--- config.mk ---
export PLATFORM = ihp-sg13g2
export DESIGN_NAME = demux_1to4_deser
export DESIGN_NICKNAME = d
export VERILOG_FILES = /design/src/rtl/demux_pkg.sv /design/src/rtl/demux_1to4_1bit_d.sv /design/src/rtl/demux_1to4_deser.sv
export SDC_FILE = /design/constraint.sdc
export NUM_CORES = 1
export LEC_CHECK = 0
export ABC_AREA = 1
export BUFFER_PORTS_ARGS = -buffer_cell sg13g2_buf_2
export CAP_MARGIN = 0
export CORE_AREA = 22 22 85 88
export DETAILED_ROUTE_END_ITERATION = 16
export DIE_AREA = 0 0 107 110
export HOLD_SLACK_MARGIN = 0.03
export PLACE_DENSITY_LB_ADDON = 0.05
export SLEW_MARGIN = 5
export SYNTH_ARGS = -nofsm -noshare
export SYNTH_HDL_FRONTEND = slang
export SYNTH_SLANG_ARGS = --single-unit
--- constraint.sdc ---
create_clock -name clk -period 1.9 [get_ports clk]
set_input_delay 0.38 -clock clk [delete_from_list [all_inputs] [get_ports clk]]
set_output_delay 0.38 -clock clk [all_outputs]
set_load 0.02 [all_outputs]
--- src/rtl/demux_pkg.sv ---
// demux_pkg
//   Shared definitions for the 1-to-4 deserialising distributor:
//   lane count, lane-pointer width, FSM state type and mask constants.
package demux_pkg;

  localparam int LANES = 4;
  localparam int SEL_W = 2;

  typedef enum logic {
    FILL = 1'b0,
    HOLD = 1'b1
  } state_t;

  localparam logic [LANES-1:0] MASK_NONE = 4'b0000;
  localparam logic [LANES-1:0] MASK_FULL = 4'b1111;

endpackage

--- src/rtl/demux_1to4_1bit_d.sv ---
// demux_1to4_1bit_d
//   Combinational 1-bit 1-to-4 demultiplexer. Input i is steered to the
//   output selected by sel; all other outputs are 0.
// Ports:
//   i      in   1      data bit to route
//   sel    in   SEL_W  output select
//   o0..o3 out  1      routed outputs (only o[sel] can be 1)
module demux_1to4_1bit_d
  import demux_pkg::*;
(
  input  logic             i,
  input  logic [SEL_W-1:0] sel,
  output logic             o0,
  output logic             o1,
  output logic             o2,
  output logic             o3
);

  always_comb begin
    o0 = i & (sel == 2'd0);
    o1 = i & (sel == 2'd1);
    o2 = i & (sel == 2'd2);
    o3 = i & (sel == 2'd3);
  end

endmodule

--- src/rtl/demux_1to4_deser.sv ---
// demux_1to4_deser
//   Registered, handshaked 1-to-4 distributor. Serial items are written to
//   lanes o0..o3 in round-robin order; a full (or flushed partial) word is
//   then presented downstream with o_valid/o_ready.
// Ports:
//   clk      in   1      clock, rising edge
//   rst_n    in   1      asynchronous active-low reset
//   i        in   W      serial data item
//   i_valid  in   1      source has an item on i
//   i_ready  out  1      block accepts an item this cycle
//   flush    in   1      close the current word early
//   o0..o3   out  W      registered lane data
//   o_mask   out  4      bit k set = lane k written in presented word
//   o_valid  out  1      word presented on o0..o3 / o_mask
//   o_ready  in   1      downstream consumes the word
//   sel      out  2      lane the next accepted item goes to
module demux_1to4_deser
  import demux_pkg::*;
#(
  parameter int W = 1
) (
  input  logic             clk,
  input  logic             rst_n,
  input  logic [W-1:0]     i,
  input  logic             i_valid,
  output logic             i_ready,
  input  logic             flush,
  output logic [W-1:0]     o0,
  output logic [W-1:0]     o1,
  output logic [W-1:0]     o2,
  output logic [W-1:0]     o3,
  output logic [LANES-1:0] o_mask,
  output logic             o_valid,
  input  logic             o_ready,
  output logic [SEL_W-1:0] sel
);

  state_t state;
  state_t next_state;
  logic   accept;
  logic   en0;
  logic   en1;
  logic   en2;
  logic   en3;

  assign accept = i_valid & i_ready;

  // Per-lane write enables: accept routed to the lane pointed at by sel.
  demux_1to4_1bit_d u_lane_dec (
    .i   (accept),
    .sel (sel),
    .o0  (en0),
    .o1  (en1),
    .o2  (en2),
    .o3  (en3)
  );

  always_ff @(posedge clk or negedge rst_n) begin
    if (!rst_n) begin
      state <= FILL;
    end else begin
      state <= next_state;
    end
  end

  // A word closes on the 4th accept, or on flush when it would not be empty
  // (either lanes already written or an item arriving in the flush cycle).
  always_comb begin
    next_state = state;
    case (state)
      FILL: begin
        if (accept && (sel == 2'd3)) begin
          next_state = HOLD;
        end else if (flush && (accept || (o_mask != MASK_NONE))) begin
          next_state = HOLD;
        end
      end
      HOLD: begin
        if (o_ready) begin
          next_state = FILL;
        end
      end
      default: next_state = FILL;
    endcase
  end

  // Handshake outputs depend on state only, so no ready/valid feed-through.
  always_comb begin
    i_ready = (state == FILL);
    o_valid = (state == HOLD);
  end

  // Lane, mask and pointer registers. In HOLD everything is frozen until the
  // word drains, at which point the lanes are cleared so unwritten lanes of
  // the next (possibly partial) word read as 0.
  always_ff @(posedge clk or negedge rst_n) begin
    if (!rst_n) begin
      o0     <= '0;
      o1     <= '0;
      o2     <= '0;
      o3     <= '0;
      o_mask <= MASK_NONE;
      sel    <= '0;
    end else begin
      case (state)
        FILL: begin
          if (en0) o0 <= i;
          if (en1) o1 <= i;
          if (en2) o2 <= i;
          if (en3) o3 <= i;
          o_mask <= o_mask | {en3, en2, en1, en0};
          if (next_state == HOLD) begin
            sel <= '0;
          end else if (accept) begin
            sel <= sel + SEL_W'(1);
          end
        end
        HOLD: begin
          if (o_ready) begin
            o0     <= '0;
            o1     <= '0;
            o2     <= '0;
            o3     <= '0;
            o_mask <= MASK_NONE;
            sel    <= '0;
          end
        end
        default: begin
          sel <= '0;
        end
      endcase
    end
  end

endmodule

==> reports/qor.txt <==
result of the run = finished clean
WL/cell = 24.73 um
kind of critical path = reg -> out
Area growth syn-to-layout = 19.74%
vias in the first global route = 505
highest attainable clock frequency = 1.030 GHz
# hold bufs at CTS = 0
RR Startpoint = o_valid
max-slew violation count = 0
Tightest Pin Transition = 0.2217 ns
Seq/Total Area, Yosys = 0.5480
Post-Syn Nets = 67
Critical-path top delay cell = dfrbpq_1
fin nets = 90
unrepaired setup endpoints after global routing = no
post-synthesis cell type count = 15
max-fanout violation count = 0
starting density of the core = 0.2434
tap cells = 0
mean area per synthesized cell = 16.12 um^2
maxcap violations = 0
Port Buffer Count = 17
initial antenna violation count = 0
Final Core Density = 0.2914
Synth Instances = 61
routability cong. = 0.4675
diode count = 0
row cnt = 17
die area = 0.01177 mm^2
Worst setup EP type = primary output
Core Box Area = 0.004041 mm^2
CP Data Arrival Time = 0.59 ns
CTS Buf Count = 3
Crit path required time = 1.52 ns
RR Endpoint = sel[1]
CP Launch Point = o_valid
largest net degree at the start of global routing = 9
footprint of the multi-input gates = 384.7 um^2
H-tree depth = 1
Final Hold Viols = 0
I/O Pins = 18
total clock sinks = 11
final setup fails = 0
Via density = 5.578
relative slew slack = 0.9116
1st-iter DRT viols = 27
fill cell count = 298
FF+latch area = 538.9 um^2
Mapped Area = 983.4 um^2
peak supply drop = 3087 uV
clk_skew = 0.001466 ns
Final min period = 0.9712 ns
Max Buffers Root-to-Sink = 2
period utilization = 0.5112
Clock Latency Late Sink = 0.16 ns
vias = 463
Clock transition at path regs = 0.06 ns
Lkg Pwr = 0.1793 uW
drt drc = 0
CP Capture Point = i_ready
CP Cell Sequence = inv_4, buf_2
die width = 107 um
Root Driver = buf_2
CP Max Fanout = 6
Seq cells post-synth = 11
Worst Setup Start Kind = flop
Resized cells post-CTS = 0
share of layout cells above drive strength 1 = 0.3494
TNS Setup = 0 ns
Post-DRT Antenna Nets = 0
die height = 110 um
WHS = 0.3002 ns
Power, Total = 800.4 uW
worst r2r path cells = 6
Reg2Reg Setup Slack = 1.00 ns
HPWL Detailed = 1.705 mm
grt total ovfl = 0
All-Layer GR Usage = 0.02741
yosys warns = 1
Pre-antenna DRT Iters = 4
final WL = 2.053 mm
postcts setup bufs = 0
CTS tree = built
first-pass GRT wire length = 3.283 mm
Hold Crit Class = reg -> reg
worst stage delay on the critical path = 0.28 ns
pwr/cell area = 679.7 mW/mm^2
[metrics by stage]
stage | setup slack [ns] | cell area, um^2 | instances
6_report | 0.9288 | 1178 | 83
5_1_grt | 0.8745 | 1178 | 83
4_1_cts | 0.9051 | 1178 | 83
3_5_place_dp | 0.7865 | 1145 | 79
3_3_place_gp | 0.7779 | 1145 | 79
2_1_floorplan | 1.013 | 983.4 | 61
[worst min path at each step]
| stage | startpoint | end | slack (ns) | depth (start not counted) |
|---|---|---|---|---|
| 5_1_grt | o2 | o2 | 0.32 | 2 |
| 3_3_place_gp | o1 | o1 | 0.29 | 2 |
| 2_1_floorplan | o0 | o0 | 0.34 | 2 |
| 6_report | o0 | o0 | 0.30 | 2 |
| 4_1_cts | o1 | o1 | 0.31 | 2 |
| 3_5_place_dp | o1 | o1 | 0.29 | 2 |
[layout by cell type, fill, tap and decap left out, drive strengths merged]
master	netlist	final
a21o	1	1
nand3	10	10
inv	9	10
xor2	1	1
nor2	6	6
dfrbpq	11	11
o21ai	7	7
nor3	1	1
buf	0	21
nor2b	2	2
nand2b	1	1
nand2	10	10
nand4	2	2
[synthesized netlist by cell type]
library cell | number | area share
nand2_1 | 8 | 0.059
nor3_2 | 1 | 0.017
nand2b_1 | 1 | 0.0092
o21ai_1 | 7 | 0.065
dfrbpq_1 | 11 | 0.55
nor2_2 | 4 | 0.044
nor2b_1 | 2 | 0.018
nor2_1 | 2 | 0.015
xor2_1 | 1 | 0.015
a21o_1 | 1 | 0.013
nand3_1 | 10 | 0.092
inv_1 | 7 | 0.039
inv_4 | 2 | 0.022
nand4_1 | 2 | 0.022
nand2_2 | 2 | 0.022
[logic make-up (layout without fill, tap and decap cells)]
family | count (synthesis) | in the layout | share of synthesized area
xor gates and xnor gates | 1 | 1 | 0.01476
buffers and inverters | 9 | 31 | 0.06089
and+or+nand+nor | 32 | 32 | 0.2989
AOI/OAI and AO/OA | 8 | 8 | 0.07749
DFF | 11 | 11 | 0.5480
[critical path, delay by kind of cell, from the launching register on]
family / cells / cell delay, ns
DFF: 1 / 0.28
buffers and inverters: 2 / 0.15
[registers in the layout, indices dropped and copies added (netlist names)]
name,count
o_valid,1
o3,1
o2,1
o0,1
o1,1
o_mask,4
sel,2
[where the power goes]
part           total [uW]  internal [uW]  switching, uW
sequential            458            411           47.5
combinational         263            101            162
clock                79.4           33.1           46.2
total                 800            545            255
[metal layers]
metal | GRT usage | part of all wire | wire, um
Metal3 | 0.04427 | 0.44 | 912
Metal5 | 0 | 0 | 0
Metal4 | 0 | 0.0063 | 13
Metal2 | 0.06781 | 0.55 | 1128
[final cells by class]
cell class	count	share of cell area
inverters	9	0.05085
repair buffers	18	0.1371
multi-input cells	41	0.3267
flip-flops and latches	11	0.4576
clock inverters	1	0.004622
clock buffers	3	0.02311
No activity file was read; power rests on OpenSTA's default activity.
